===== src/rtl/multicycle_control_if.sv =====
// multicycle_control_if: memory handshakes, datapath enables and status of the multicycle sequencer
interface multicycle_control_if #(
  parameter int CNT_W = 32
);
  logic             Imem_Ready;
  logic [31:0]      Instruction;
  logic             Dmem_Ready;
  logic             Zero;
  logic             Imem_Req;
  logic             Dmem_Req;
  logic             Mem_Read;
  logic             Mem_Write;
  logic             IR_Write;
  logic             PC_Write;
  logic             PC_Src;
  logic             ALU_SrcB;
  logic [1:0]       Operation;
  logic [3:0]       Funct_Code;
  logic [2:0]       Funct_3;
  logic             Reg_Write;
  logic             Mem_To_Reg;
  logic [1:0]       Fault;
  logic [CNT_W-1:0] Retired;
  modport master (
    input  Imem_Ready, Instruction, Dmem_Ready, Zero,
    output Imem_Req, Dmem_Req, Mem_Read, Mem_Write, IR_Write, PC_Write, PC_Src, ALU_SrcB,
           Operation, Funct_Code, Funct_3, Reg_Write, Mem_To_Reg, Fault, Retired
  );
  modport slave (
    output Imem_Ready, Instruction, Dmem_Ready, Zero,
    input  Imem_Req, Dmem_Req, Mem_Read, Mem_Write, IR_Write, PC_Write, PC_Src, ALU_SrcB,
           Operation, Funct_Code, Funct_3, Reg_Write, Mem_To_Reg, Fault, Retired
  );
endinterface


===== src/rtl/multicycle_control.sv =====
// multicycle_control: fetch/decode/exec/mem/wb sequencer for the RV-subset datapath
module multicycle_control #(
  parameter int WAIT_LIMIT = 255,
  parameter int CNT_W      = 32
) (
  input logic Clock,
  input logic Reset_n,
  multicycle_control_if.master bus
);
  localparam int WW = $clog2(WAIT_LIMIT + 1);
  typedef enum logic [2:0] {FETCH, DECODE, EXEC, MEM, WB, HALT} state_t;
  state_t state, next;
  logic [10:0] ir;
  logic [1:0] fault;
  logic [CNT_W-1:0] retired;
  logic [WW-1:0] wait_cnt;
  logic [6:0] op;
  logic [2:0] f3;
  logic [1:0] op_class;
  logic is_r, is_i, is_ld, is_sd, is_beq, legal, active, req, rdy, waiting, timeout;
  logic ir_write, pc_write, pc_src, reg_write, retire;
  logic instr_unused;
  // only the opcode, funct3 and bit 30 matter to sequencing, so only those are kept
  assign instr_unused = ^{bus.Instruction[31], bus.Instruction[29:15], bus.Instruction[11:7]};
  assign op = ir[6:0];
  assign f3 = ir[9:7];
  assign is_r = op == 7'b0110011;
  assign is_i = op == 7'b0010011 && (f3 == 3'b000 || f3 == 3'b110);
  assign is_ld = op == 7'b0000011 && f3 == 3'b011;
  assign is_sd = op == 7'b0100011 && f3 == 3'b011;
  assign is_beq = op == 7'b1100011 && f3 == 3'b000;
  assign legal = is_r | is_i | is_ld | is_sd | is_beq;
  assign op_class = is_beq ? 2'b01 : is_r ? 2'b10 : is_i ? 2'b11 : 2'b00;
  assign active = state == EXEC || state == MEM || state == WB;
  assign req = state == FETCH || state == MEM;
  assign rdy = state == FETCH ? bus.Imem_Ready : bus.Dmem_Ready;
  assign waiting = req && !rdy;
  // a Ready arriving on the last allowed cycle still completes the access
  assign timeout = waiting && wait_cnt == WW'(WAIT_LIMIT - 1);
  always_comb begin
    next = state;
    ir_write = 1'b0;
    pc_write = 1'b0;
    pc_src = 1'b0;
    reg_write = 1'b0;
    retire = 1'b0;
    case (state)
      FETCH: if (bus.Imem_Ready) begin
        ir_write = 1'b1;
        pc_write = 1'b1;
        next = DECODE;
      end
      DECODE: next = legal ? EXEC : HALT;
      EXEC: begin
        pc_write = is_beq & bus.Zero;
        pc_src = is_beq;
        retire = is_beq;
        next = is_beq ? FETCH : (is_ld | is_sd) ? MEM : WB;
      end
      MEM: if (bus.Dmem_Ready) begin
        retire = is_sd;
        next = is_sd ? FETCH : WB;
      end
      WB: begin
        reg_write = 1'b1;
        retire = 1'b1;
        next = FETCH;
      end
      default: next = HALT;
    endcase
    if (timeout) next = HALT;
  end
  always_ff @(posedge Clock) begin
    if (!Reset_n) begin
      state <= FETCH;
      ir <= '0;
      fault <= 2'b00;
      retired <= '0;
      wait_cnt <= '0;
    end else begin
      state <= next;
      if (ir_write) ir <= {bus.Instruction[30], bus.Instruction[14:12], bus.Instruction[6:0]};
      if (retire) retired <= retired + CNT_W'(1);
      if (state == DECODE && !legal) fault <= 2'b01;
      else if (timeout) fault <= 2'b10;
      wait_cnt <= waiting ? wait_cnt + WW'(1) : '0;
    end
  end
  assign bus.Imem_Req = Reset_n && state == FETCH;
  assign bus.Dmem_Req = Reset_n && state == MEM;
  assign bus.Mem_Read = Reset_n && state == MEM && is_ld;
  assign bus.Mem_Write = Reset_n && state == MEM && is_sd;
  assign bus.IR_Write = Reset_n && ir_write;
  assign bus.PC_Write = Reset_n && pc_write;
  assign bus.PC_Src = Reset_n && pc_src;
  assign bus.ALU_SrcB = Reset_n && active && (is_i | is_ld | is_sd);
  assign bus.Operation = Reset_n && active ? op_class : 2'b00;
  assign bus.Funct_Code = Reset_n && active ? {ir[10], f3} : 4'b0000;
  assign bus.Funct_3 = Reset_n && active ? f3 : 3'b000;
  assign bus.Reg_Write = Reset_n && reg_write;
  assign bus.Mem_To_Reg = Reset_n && state == WB && is_ld;
  assign bus.Fault = Reset_n ? fault : 2'b00;
  assign bus.Retired = Reset_n ? retired : '0;
endmodule


===== src/flat_wrapper.sv =====
// flat-port wrapper written by rule: the top's interface ports become plain ports
module multicycle_control_flat 
#(
  parameter int WAIT_LIMIT = 255,
  parameter int CNT_W      = 32
)
  (Clock, Reset_n, bus_Imem_Ready, bus_Instruction, bus_Dmem_Ready, bus_Zero, bus_Imem_Req, bus_Dmem_Req, bus_Mem_Read, bus_Mem_Write, bus_IR_Write, bus_PC_Write, bus_PC_Src, bus_ALU_SrcB, bus_Operation, bus_Funct_Code, bus_Funct_3, bus_Reg_Write, bus_Mem_To_Reg, bus_Fault, bus_Retired);
  multicycle_control_if #(.CNT_W(CNT_W)) bus_i ();
  input logic Clock;
  input logic Reset_n;
  input wire logic [$bits(bus_i.Imem_Ready)-1:0] bus_Imem_Ready;
  input wire logic [$bits(bus_i.Instruction)-1:0] bus_Instruction;
  input wire logic [$bits(bus_i.Dmem_Ready)-1:0] bus_Dmem_Ready;
  input wire logic [$bits(bus_i.Zero)-1:0] bus_Zero;
  output wire logic [$bits(bus_i.Imem_Req)-1:0] bus_Imem_Req;
  output wire logic [$bits(bus_i.Dmem_Req)-1:0] bus_Dmem_Req;
  output wire logic [$bits(bus_i.Mem_Read)-1:0] bus_Mem_Read;
  output wire logic [$bits(bus_i.Mem_Write)-1:0] bus_Mem_Write;
  output wire logic [$bits(bus_i.IR_Write)-1:0] bus_IR_Write;
  output wire logic [$bits(bus_i.PC_Write)-1:0] bus_PC_Write;
  output wire logic [$bits(bus_i.PC_Src)-1:0] bus_PC_Src;
  output wire logic [$bits(bus_i.ALU_SrcB)-1:0] bus_ALU_SrcB;
  output wire logic [$bits(bus_i.Operation)-1:0] bus_Operation;
  output wire logic [$bits(bus_i.Funct_Code)-1:0] bus_Funct_Code;
  output wire logic [$bits(bus_i.Funct_3)-1:0] bus_Funct_3;
  output wire logic [$bits(bus_i.Reg_Write)-1:0] bus_Reg_Write;
  output wire logic [$bits(bus_i.Mem_To_Reg)-1:0] bus_Mem_To_Reg;
  output wire logic [$bits(bus_i.Fault)-1:0] bus_Fault;
  output wire logic [$bits(bus_i.Retired)-1:0] bus_Retired;
  assign bus_i.Imem_Ready = bus_Imem_Ready;
  assign bus_i.Instruction = bus_Instruction;
  assign bus_i.Dmem_Ready = bus_Dmem_Ready;
  assign bus_i.Zero = bus_Zero;
  assign bus_Imem_Req = bus_i.Imem_Req;
  assign bus_Dmem_Req = bus_i.Dmem_Req;
  assign bus_Mem_Read = bus_i.Mem_Read;
  assign bus_Mem_Write = bus_i.Mem_Write;
  assign bus_IR_Write = bus_i.IR_Write;
  assign bus_PC_Write = bus_i.PC_Write;
  assign bus_PC_Src = bus_i.PC_Src;
  assign bus_ALU_SrcB = bus_i.ALU_SrcB;
  assign bus_Operation = bus_i.Operation;
  assign bus_Funct_Code = bus_i.Funct_Code;
  assign bus_Funct_3 = bus_i.Funct_3;
  assign bus_Reg_Write = bus_i.Reg_Write;
  assign bus_Mem_To_Reg = bus_i.Mem_To_Reg;
  assign bus_Fault = bus_i.Fault;
  assign bus_Retired = bus_i.Retired;
  multicycle_control #(.WAIT_LIMIT(WAIT_LIMIT), .CNT_W(CNT_W)) u_core (.Clock(Clock), .Reset_n(Reset_n), .bus(bus_i));
endmodule

===== config.mk =====
export PLATFORM = asap7
export DESIGN_NAME = multicycle_control_flat
export DESIGN_NICKNAME = d
export VERILOG_FILES = /design/src/rtl/multicycle_control_if.sv /design/src/rtl/multicycle_control.sv /design/src/flat_wrapper.sv
export SDC_FILE = /design/constraint.sdc
export NUM_CORES = 1
export LEC_CHECK = 0
export ABC_AREA = 0
export BUFFER_PORTS_ARGS = -buffer_cell BUFx2_ASAP7_75t_R
export CAP_MARGIN = 20
export CORE_MARGIN = 1.5
export CORE_UTILIZATION = 40
export CORNER = TC
export DETAILED_ROUTE_END_ITERATION = 10
export PLACE_DENSITY_LB_ADDON = 0.12
export SETUP_SLACK_MARGIN = 40.0
export SYNTH_ARGS = -nofsm -noshare
export SYNTH_HDL_FRONTEND = slang
export SYNTH_SLANG_ARGS = --single-unit

===== constraint.sdc =====
# times in ps, capacitances in fF
create_clock -name Clock -period 570 [get_ports Clock]
set_input_delay 85.5 -clock Clock [delete_from_list [all_inputs] [get_ports Clock]]
set_output_delay 85.5 -clock Clock [all_outputs]
set_load 1 [all_outputs]

Yosys cells after proc, flatten, opt, wreduce, memory -nomap -nowiden
Cells that the tools add are included.
W data, S select, Z words.

cells by class
  bitwise operators = 9
  add/subtract/negate cells = 2
  equality and inequality tests = 16
  reductions and logical operators = 33
  multiplexer cells = 26

operators by type and width
  kind                     count
  $add A32 B1 Y32 const B  1
  $mux W32                 1
  $mux W3                  8
  $logic_and A1 B1 Y1      19
  $pmux W3 S5              1
  $eq A7 B6 Y1 const B     2
  $mux W2                  5
  $eq A3 B2 Y1 const B     3
  $add A8 B1 Y8 const B    1
  $eq A8 B8 Y1 const B     1
  $mux W1                  8
  $eq A7 B2 Y1 const B     1
  $eq A7 B5 Y1 const B     1
  $eq A7 B7 Y1 const B     1
  $or A1 B1 Y1             7
  $eq A3 B3 Y1 const B     2
  $logic_not A3 Y1         2
  $ne A3 B2 Y1 const B     2
  $reduce_and A2 Y1        3
  $logic_or A1 B1 Y1       4
  $mux W4                  1
  $ne A2 B2 Y1 const B     2
  $reduce_or A2 Y1         2
  $eq A3 B1 Y1 const B     1
  6 further kinds          7

storage, ports and cells
  logic and storage cells = 93
  register bits = 56
  output and inout port bits = 53

Longest topological paths before layout
Gate-level depths: netlist of the first run.

  depth after elaboration = 10
  mapped depth = 8

Worst setup path after synthesis of the first run
No wires, ideal clock.

  path type = reg2reg
  from = reg u_core.retired[6]
  to = reg u_core.retired[31]
  arrival time = 318.1 ps
  cell stages (with the launch flop) = 8
  path slack = 231.8 ps
  data required time = 549.8 ps
  setup time = 20.2 ps
  path through = DFFHQNx1 > BUFx6f > OR5x1 > OR5x1 > OR4x1 > OR5x1 > OAI21x1 > AND3x2

between the ends
  cells in the longest elaborated chain, start to end = 1

RTL lines
  what                      line                      source
  start: declaration        multicycle_control.sv:15  logic [CNT_W-1:0] retired;
  start signal: assignment  multicycle_control.sv:83  if (retire) retired <= retired + CNT_W'(1);
  $add A32 B1 Y32           multicycle_control.sv:83

Every way passes these cells.
A chain may end at the register's enable or synchronous reset.

Final worst setup path of the first run
  from = reg u_core.ir[5]
  to = out bus_PC_Write

between the ends
  cells in the longest elaborated chain, start to end = 5

RTL lines
  what                      line                      source
  start: declaration        multicycle_control.sv:13  logic [10:0] ir;
  start signal: assignment  multicycle_control.sv:82  if (ir_write) ir <= {bus.Instruction[30], bus.Instruction[14:12], bus.Instruction[6:0]};
  $eq A7 B7 Y1              multicycle_control.sv:31  assign is_beq = op == 7'b1100011 && f3 == 3'b000;
  $logic_and A1 B1 Y1       multicycle_control.sv:31
  $and A1 B1 Y1             multicycle_control.sv:55  pc_write = is_beq & bus.Zero;
  $pmux W1 S2               multicycle_control.sv:47  case (state)
  $logic_and A1 B1 Y1       multicycle_control.sv:94  assign bus.PC_Write = Reset_n && pc_write;
  end: declaration          flat_wrapper.sv:20        output wire logic [$bits(bus_i.PC_Write)-1:0] bus_PC_Write;

Every way passes these cells.

==> run metrics, run 1 <==
Iteration-0 DRC Markers=between 80 and 90; crit path kind=flop to output port; Mean Syn Cell Area=between 0.1 and 0.15 sq um; CTS tree=done; Int Pwr=196 uW; Final Cell Area=54.0 sq um; share of the synthesized area in the top cell type=~34%; P&R area growth vs syn=13.5%; final wirelength=about 950 microns; logic gate share of total power=around 29%; net count after synthesis=approximately 430; Post-synth top flop=DFFHQNx1; global placer's final weighted congestion=approximately 0.54; part of the Yosys area used for sequential elements=around a third; XOR/XNOR Fraction of Synth Area=~5.4%; first-pass GRT wire length=1570 microns; final setup vio count=0; post-synthesis adder-cell area fraction=0%; simple-gate portion of the synthesized area=between 30% and 40%; Synth top cells by count=DFFHQNx1 (56), AND2x2 (47), INVx1 (36); Seq cells post-synth=56; most used routing layer=M2; Hold Path Class=primary input to flop; Skew-Pair Late Insertion Delay=approximately 60 ps; FILL cells=655; Worst Skew=between 4 and 5 ps; maximum vdd drop=between 2 and 2.5 mV; leak pwr=50.9 nW; number of global-route vias before repair=3373; H-tree levels=2; antenna diode count=0; DP HPWL=between 700 and 800 microns; Bufs and invs on worst path=2; CTS Sinks=56; gr usage total=between 6 and 7%; Arrival @ worst endpoint=~320 ps; IO Pins=90; Initial Utilization=41.6%; Net count, final=around 480; Post-Syn Instances=roughly 390; Yosys cell types=30; GR Layer Usage M3=between 10% and 20%; DRT antenna net count=0; Port Buf Inserts=68; RSZ-0062 raised after global routing=no; largest net degree at the start of global routing=52; grt ovf=0; f_max=about 2500 MHz; dominant cells by area after synthesis=DFFHQNx1 (34%), AND2x2 (8.6%), AND3x1 (5.5%); Tcrit/Tclk final=70.5%; setup repair bufs after CTS=0; first-pass iteration count of the detailed router=3; area post-placement=53.2 sq um; slew at the pin closest to its max-slew limit=125 ps; Slew Limit Fails=0; Async SR Flop Fraction=0%; max cap viols=0; Max stage delay on crit path=between 70 and 80 ps; M4 Track Usage GR=between 2 and 3%; Yosys top cell by area=DFFHQNx1; Remaining DRCs=0; Crit-path slowest cell=DFFHQNx1; Core ar.=114 sq um; clock root buffer=BUFx4; Mapped Area=47.6 sq um; Clock power frac=about a fifth; setup_tns=0 ps; Worst slew margin=60.9%; Sw Ratio=between 30% and 40%; fin crit period=~400 ps; Worst path top cell family by delay=simple AND/OR/NAND/NOR gates; vias=3459; share of layout cells above drive strength 1=39.8%; crit path cell chain=INVx1, AND5x1, AND2x2, AND4x1, AO21x1, BUFx2; global-route M2 utilization=13.6%; CTS Buf Count=5; Data required, critical path=485 ps; P per Cell Area=5290 mW/mm^2; main combinational cell family by area after synthesis=simple AND/OR/NAND/NOR gates; Critical Path Start Type=flop; Die H=13.9 microns; yosys warns=1; row cnt=39; die area=193 sq um; Seq pwr share=between 50% and 60%; switching power=~90 uW; status=finished, final reports clean; Clock Tree Buf Depth=2; vias per cell=6.65; CTS clk-pin slew, worst paths=28 ps; Die X=around 14 microns; Compound-Gate Fraction of Synth Area=between 15 and 20%; hold buffers post-CTS=0; worst-path fanout max=7; DR WL/cell=~1.8 microns; crit path capture type=output port; count leader, synth=DFFHQNx1; final hold viol count=0; post-cts sizing count=0
## cell usage in the layout (no fill, tap or decap), types with 6 or more instances in the layout
| master | count |
|---|---|
| OA21x2 | 6 |
| OR4x1 | 18 |
| BUFx2 | 69 |
| OR5x1 | 9 |
| DFFHQNx1 | 56 |
| OAI21x1 | 14 |
| AO21x1 | 25 |
| AND3x1 | 30 |
| NOR2x1 | 23 |
| OR2x2 | 11 |
| NAND2x1 | 10 |
| OR3x1 | 26 |
| OA211x2 | 14 |
| INVx1 | 36 |
| XNOR2x2 | 14 |
| AND2x2 | 47 |
## sequential cells by signal, summed over array words and instances, names as in the netlist
register,cells
u_core.ir,11
u_core.retired,32
u_core.fault,2
u_core.state,3
u_core.wait_cnt,8
## area by class of cell
class / count / area (sq um) / share of cell area (%)
clock buffer: 7 / 0.787 / 1.46
inverter: 36 / 1.57 / 2.91
multi-input combinational: 273 / 27.9 / 51.7
sequential: 56 / 16.3 / 30.2
tap: 78 / 2.27 / 4.21
timing repair buffer: 70 / 5.13 / 9.50
## metrics by stage
| stage | hold slack (ps) | instances | power, mW | setup WS (ps) | util [%] |
|---|---|---|---|---|---|
| after global placement | 60.9 | 513 | 0.231 | 186 | 46.6 |
| final | 53.7 | 520 | 0.286 | 168 | 47.3 |
| after global routing | 49.6 | 520 | 0.297 | 150 | 47.3 |
| after floorplan | 58.6 | 388 | 0.222 | 232 | - |
| after detailed placement | 59.9 | 513 | 0.231 | 187 | 46.6 |
| after CTS | 52.2 | 520 | 0.288 | 166 | 47.3 |
## path summary, 6_finish.rpt
| kind | from | to | slack, ps | depth (start not counted) |
|---|---|---|---|---|
| min reg2reg | u_core.fault[1]$_SDFFE_PP0P_ | u_core.fault[1]$_SDFFE_PP0P_ | 60 | 1 |
| max reg2reg | u_core.state[2]$_SDFFE_PN0P_ | u_core.retired[17]$_SDFFE_PN0P_ | 183 | 6 |
| max | u_core.ir[5]$_SDFFE_PN0P_ | bus_PC_Write | 168 | 6 |
| min | bus_Instruction[30] | u_core.ir[10]$_SDFFE_PN0P_ | 54 | 2 |
## cell families (layout without fill, tap and decap cells)
family | Yosys count | count (layout)
buffers and inverters | 59 | 113
DFF | 56 | 56
xor gates and xnor gates | 16 | 16
AOI/OAI and AO/OA | 75 | 75
and+or+nand+nor | 182 | 182
## power by group through the flow
stage	logic [mW]	clock network (mW)	registers [mW]
after floorplan	0.0778	0	0.144
after global placement	0.0821	0	0.149
after detailed placement	0.0825	0	0.149
after CTS	0.0828	0.0618	0.144
after global routing	0.0875	0.0647	0.145
final	0.0820	0.0601	0.144
## routing by layer
metal,vias up,routed length [microns]
M2,1839,406
M3,144,436
M6,0,0
M7,-,0
M4,28,82
M1,1448,-
M5,0,26
(Power assumes the default switching activity.)
==> run 2: changes to the inputs <==
Settings changed: ABC_AREA 0 to 1.
Clock period 570 ps to 380 ps, I/O delays scaled along.
==> run 2 against run 1 <==
Effect of this change:
- via count up 20%
- core utilization down 0.29 points
- hold slack worse by 30 ps
- first-iteration DRC count up 12%
- final area up 24%
- critical path type unchanged
- largest cell class unchanged
==> run metrics, run 2 <==
antenna diode count=0 (unchanged); CTS Buf Count=5 (unchanged); share of layout cells above drive strength 1=30.3% (was 39.8%); worst-path fanout max=6 (was 7); DR WL/cell=1.66 microns (was 1.83 microns); Arrival @ worst endpoint=281 ps (was 316 ps); largest net degree at the start of global routing=39 (was 52); grt ovf=0 (unchanged); Worst slew margin=70.1% (was 60.9%); final hold viol count=0 (unchanged); Core ar.=143 sq um (was 114 sq um); Port Buf Inserts=68 (unchanged); slew at the pin closest to its max-slew limit=95.8 ps (was 125 ps); Crit-path slowest cell=DFFHQNx1 (unchanged); Synth top cells by count=NAND2x1 (81), NOR2x1 (81), INVx1 (61) (was DFFHQNx1 (56), AND2x2 (47), INVx1 (36)); Iteration-0 DRC Markers=92 (was 82); vias=4153 (was 3459); Data required, critical path=323 ps (was 485 ps); Die X=15.1 microns (was 13.9 microns); first-pass iteration count of the detailed router=3 (unchanged); Mapped Area=58.5 sq um (was 47.6 sq um); CTS tree=done (unchanged); Remaining DRCs=0 (unchanged); setup_tns=0 ps (unchanged); Max stage delay on crit path=69 ps (was 76 ps); dominant cells by area after synthesis=DFFHQNx1 (28%), NAND2x1 (12%), NOR2x1 (12%) (was DFFHQNx1 (34%), AND2x2 (8.6%), AND3x1 (5.5%)); share of the synthesized area in the top cell type=27.9% (was 34.3%); Slew Limit Fails=0 (unchanged); part of the Yosys area used for sequential elements=27.9% (was 34.3%); vias per cell=6.21 (was 6.65); area post-placement=64.8 sq um (was 53.2 sq um); Yosys cell types=27 (was 30); DRT antenna net count=0 (unchanged); Tcrit/Tclk final=~89%; Fin Hold WS=24.2 ps (was 53.7 ps); fin crit period=between 300 and 400 ps; status=finished, final reports clean (unchanged); global placer's final weighted congestion=0.522 (was 0.541); Worst Skew=4.13 ps (was 4.26 ps); commonest cells after routing, fill and taps aside=NAND2x1 (81), NOR2x1 (81), BUFx2 (67), INVx1 (57), DFFHQNx1 (56) (was BUFx2 (69), DFFHQNx1 (56), AND2x2 (47), INVx1 (36), AND3x1 (30)); max cap viols=0 (unchanged); Die H=15.1 microns (was 13.9 microns); P per Cell Area=8020 mW/mm^2 (was 5290 mW/mm^2); H-tree levels=2 (unchanged); maximum vdd drop=2.43 mV (was 2.12 mV); Final Non-Filler Cells=669 (was 520); RSZ-0062 raised after global routing=yes (was no); Util after Layout=47.0% (was 47.3%); dpl cells=645 (was 513); die area=228 sq um (was 193 sq um); max reg flops=32 (unchanged); Net count, final=620 (was 479); row cnt=44 (was 39); CTS clk-pin slew, worst paths=30 ps (was 28 ps); Clock Tree Buf Depth=2 (unchanged); Skew-Pair Late Insertion Delay=61 ps (was 60 ps); FILL cells=804 (was 655); crit path cell chain=INVx2, OA21x2, INVx1, OA211x2, OA211x2, BUFx3 (was INVx1, AND5x1, AND2x2, AND4x1, AO21x1, BUFx2); leak pwr=60.2 nW (was 50.9 nW); Post-Syn Instances=504 (was 388); largest register by flop count=u_core.retired (unchanged); Final Cell Area=67.2 sq um (was 54.0 sq um); net count after synthesis=541 (was 425); R2R Setup Slk=63 ps (was 183 ps); IO Pins=90 (unchanged); Regs by FF count=u_core.retired: 32 flops, u_core.ir: 11 flops, u_core.wait_cnt: 8 flops (unchanged); Worst path top cell family by delay=compound AO/OA/AOI/OAI gates (was simple AND/OR/NAND/NOR gates); Hold Path Class=primary input to flop (unchanged); number of global-route vias before repair=3991 (was 3373); Async SR Flop Fraction=0% (unchanged); first-pass GRT wire length=1820 microns (was 1570 microns); Critical Path Start Type=flop (unchanged); Seq cells post-synth=56 (unchanged); crit path capture type=output port (unchanged); Mean Syn Cell Area=0.116 sq um (was 0.123 sq um); final wirelength=1110 microns (was 952 microns); DP HPWL=838 microns (was 711 microns); most frequent cell on the critical path=OA211x2; Yosys top cell by area=DFFHQNx1 (unchanged); gr usage total=6.01% (was 6.02%); Bufs and invs on worst path=3 (was 2); Post-synth top flop=DFFHQNx1 (unchanged); CTS Sinks=56 (unchanged); crit path kind=flop to output port (unchanged); f_max=2960 MHz; final setup vio count=0 (unchanged); P&R area growth vs syn=14.8% (was 13.5%); yosys warns=1 (unchanged); clock root buffer=BUFx4 (unchanged); Initial Utilization=40.9% (was 41.6%)
## run 2: path summary, 6_finish.rpt
check,start,to,cells past startpoint
worst max register to register,u_core.ir[8]$_SDFFE_PN0P_,u_core.retired[27]$_SDFFE_PN0P_,8
worst min register to register,u_core.wait_cnt[5]$_SDFF_PN0_,u_core.wait_cnt[5]$_SDFF_PN0_,2
worst min-delay path,bus_Instruction[14],u_core.ir[9]$_SDFFE_PN0P_,2
worst max-delay path,u_core.state[1]$_SDFFE_PP0P_,bus_Operation[1],6
## run 2: cell type report
type                            count  area (sq um)  share of cell area (%)
Clock buffer                        5         0.510                   0.759
Multi-Input combinational cell    363          37.5                    55.8
Inverter                           64          2.95                    4.38
Timing Repair Buffer               93          7.33                    10.9
Sequential cell                    56          16.3                    24.3
Tap cell                           88          2.57                    3.82
## run 2: cells by family after synthesis
logic type	Yosys count	synth area share, %
flops	56	27.9
compound gates	86	16.8
buf+inv	85	8.22
xor+xnor	20	5.48
simple gates	257	41.6
## run 2: worst reg2reg max path, delay by kind of cell (launching register included)
family          cells  stage delay, ps
compound gates      1              13
buf+inv             2              71
flops               1              70
simple gates        5             158
## run 2: what timing repair did
item	CTS	global route
setup buffers	9	10
hold buffers	0	0
setup endpoints to repair	13	11
resized for setup	4	3
pin swaps	0	4
## run 2: report_power, final
part	switching [mW]	total, mW	leakage, nW	internal [mW]
clock	0.0536	0.0779	0.597	0.0243
sequential	0.0206	0.230	12.4	0.209
combinational	0.135	0.232	47.2	0.0962
## run 2: through the flow
stage	total power, mW	worst slack, ps
floorplan	0.422	102
global placement	0.438	58.7
detailed placement	0.439	55.0
CTS	0.527	38.1
global route	0.559	31.6
finish	0.539	42.0
## run 2: metal layers
metal	up-vias	track usage [%]	wire length, microns
M6	0	0	0
M3	154	12.1	549
M1	1747	-	-
M7	-	0	0
M5	0	1.73	37
M2	2207	13.0	443
M4	45	2.29	79
==> run 3: changes to the inputs <==
Settings changed: CAP_MARGIN 20 to default, PLACE_DENSITY from default to 0.58, PLACE_DENSITY_LB_ADDON 0.12 to default.
==> run 3 against run 2 <==
Effect of this change:
- register-to-register slack got worse by 6 ps
- non-clock buffer count shrank 2
- maximum frequency up 0.53%
- global-route usage barely moved
==> run metrics, run 3 (synthesized netlist as in run 2, its figures left out) <==
max cap viols=0 (unchanged); crit path capture type=output port (unchanged); CTS Buf Count=5 (unchanged); worst-path fanout max=6 (unchanged); Clock Tree Buf Depth=2 (unchanged); leak pwr=61.1 nW (was 60.2 nW); R2R Path Start=u_core.ir[2]$_SDFFE_PN0P_ (was u_core.ir[8]$_SDFFE_PN0P_); number of global-route vias before repair=4075 (was 3991); Die H=15.1 microns (unchanged); CP endpoint=bus_Operation[1] (unchanged); vias per cell=6.09 (was 6.21); commonest cells after routing, fill and taps aside=NAND2x1 (81), NOR2x1 (81), BUFx2 (67), INVx1 (57), DFFHQNx1 (56) (unchanged); final wirelength=1090 microns (was 1110 microns); P&R area growth vs syn=15.7% (was 14.8%); IO Pins=90 (unchanged); maximum vdd drop=2.28 mV (was 2.43 mV); Regs by FF count=u_core.retired: 32 flops, u_core.ir: 11 flops, u_core.wait_cnt: 8 flops (unchanged); final setup vio count=0 (unchanged); clock root buffer=BUFx4 (unchanged); largest net degree at the start of global routing=45 (was 39); Skew-Pair Late Insertion Delay=64 ps (was 61 ps); first-pass GRT wire length=1810 microns (was 1820 microns); crit path launch=u_core.state[2]$_SDFFE_PN0P_ (was u_core.state[1]$_SDFFE_PP0P_); FILL cells=779 (was 804); die area=228 sq um (unchanged); Arrival @ worst endpoint=279 ps (was 281 ps); Hold Path Class=primary input to flop (unchanged); status=finished, final reports clean (unchanged); CTS tree=done (unchanged); first-pass iteration count of the detailed router=2 (was 3); share of layout cells above drive strength 1=30.2% (was 30.3%); max reg flops=32 (unchanged); slew at the pin closest to its max-slew limit=104 ps (was 95.8 ps); P per Cell Area=8520 mW/mm^2 (was 8020 mW/mm^2); Fin Hold WS=19.6 ps (was 24.2 ps); vias=4083 (was 4153); Die X=15.1 microns (unchanged); Iteration-0 DRC Markers=68 (was 92); Initial Utilization=40.9% (unchanged); Worst Skew=5.77 ps (was 4.13 ps); Core ar.=143 sq um (unchanged); Net count, final=618 (was 620); DP HPWL=827 microns (was 838 microns); setup_tns=0 ps (unchanged); Critical Path Start Type=flop (unchanged); Slew Limit Fails=0 (unchanged); DR WL/cell=1.63 microns (was 1.66 microns); grt ovf=0 (unchanged); Tcrit/Tclk final=88.5% (was 89.0%); Worst R2R Path Depth=9 (was 8); H-tree levels=2 (unchanged); gr usage total=6.00% (was 6.01%); final hold viol count=0 (unchanged); CTS Sinks=56 (unchanged); antenna diode count=0 (unchanged); Port Buf Inserts=68 (unchanged); CTS clk-pin slew, worst paths=34 ps (was 30 ps); fin crit period=336 ps (was 338 ps); Remaining DRCs=0 (unchanged); Data required, critical path=323 ps (about the same); largest register by flop count=u_core.retired (unchanged); crit path kind=flop to output port (unchanged); global placer's final weighted congestion=0.514 (was 0.522); RSZ-0062 raised after global routing=yes (unchanged); Worst R2R End=u_core.retired[26]$_SDFFE_PN0P_ (was u_core.retired[27]$_SDFFE_PN0P_); R2R Setup Slk=57 ps (was 63 ps); row cnt=44 (unchanged); f_max=2970 MHz (was 2960 MHz); Worst slew margin=67.4% (was 70.1%); DRT antenna net count=0 (unchanged)
-- run 3: timing repair --
item                                    CTS  global route
hold buffers                              0             0
gates resized for setup                   4             3
setup buffers                            13             5
endpoints found under the setup margin   14            27
pin swaps                                 2             2
-- run 3: stage by stage --
step / util (%) / std cells / total power [mW] / setup WS [ps] / instance area, sq um
detailed placement: 45.3 / 644 / 0.439 / 52.2 / 64.7
global route: 47.4 / 670 / 0.599 / 30.6 / 67.7
finish: 47.4 / 670 / 0.577 / 43.8 / 67.7
CTS: 47.0 / 665 / 0.578 / 41.2 / 67.2
global placement: 45.3 / 644 / 0.438 / 56.0 / 64.7
floorplan: - / 504 / 0.422 / 102 / 58.5
-- run 3: worst max-delay path: stages (launching register included) --
cell and delay, ps:
DFFHQNx1 64, INVx2 13, OA21x2 24, INVx1 8, OA211x2 43, OA211x2 44, BUFx3 20
-- run 3: power breakdown --
part / leakage, nW / total (mW) / internal [mW] / switching (mW)
sequential: 12.4 / 0.229 / 0.209 / 0.0203
combinational: 47.1 / 0.225 / 0.0913 / 0.134
clock: 1.70 / 0.123 / 0.0623 / 0.0607
-- run 3: how the worst min path moves through the flow --
stage	cells past startpoint	to	startpoint	slack [ps]
5_1_grt	2	u_core.ir[9]$_SDFFE_PN0P_	bus_Instruction[14]	16
4_1_cts	2	u_core.ir[4]$_SDFFE_PN0P_	bus_Instruction[4]	19
2_1_floorplan	2	u_core.wait_cnt[5]$_SDFF_PN0_	u_core.wait_cnt[5]$_SDFF_PN0_	64
3_3_place_gp	2	u_core.wait_cnt[5]$_SDFF_PN0_	u_core.wait_cnt[5]$_SDFF_PN0_	66
3_5_place_dp	2	u_core.wait_cnt[3]$_SDFF_PN0_	u_core.wait_cnt[3]$_SDFF_PN0_	66
6_report	2	u_core.ir[4]$_SDFFE_PN0P_	bus_Instruction[4]	20
-- run 3: final cells by class --
cell class                      count  area [sq um]  share of cell area [%]
Sequential cell                    56          16.3                    24.1
Inverter                           64          2.95                    4.35
Clock buffer                        7          1.15                    1.70
Tap cell                           88          2.57                    3.79
Multi-Input combinational cell    363          37.5                    55.4
Timing Repair Buffer               91          7.16                    10.6
Clock inverter                      1        0.0729                   0.108
-- run 3: routing by layer --
metal	wire, microns	GRT usage (%)	vias up	share of wire, %
M1	-	-	1746	-
M2	444	12.9	2158	41
M3	523	11.7	137	48
M4	85	2.86	42	7.8
M5	37	1.70	0	3.4
M6	0	0	0	0
M7	0	0	-	0
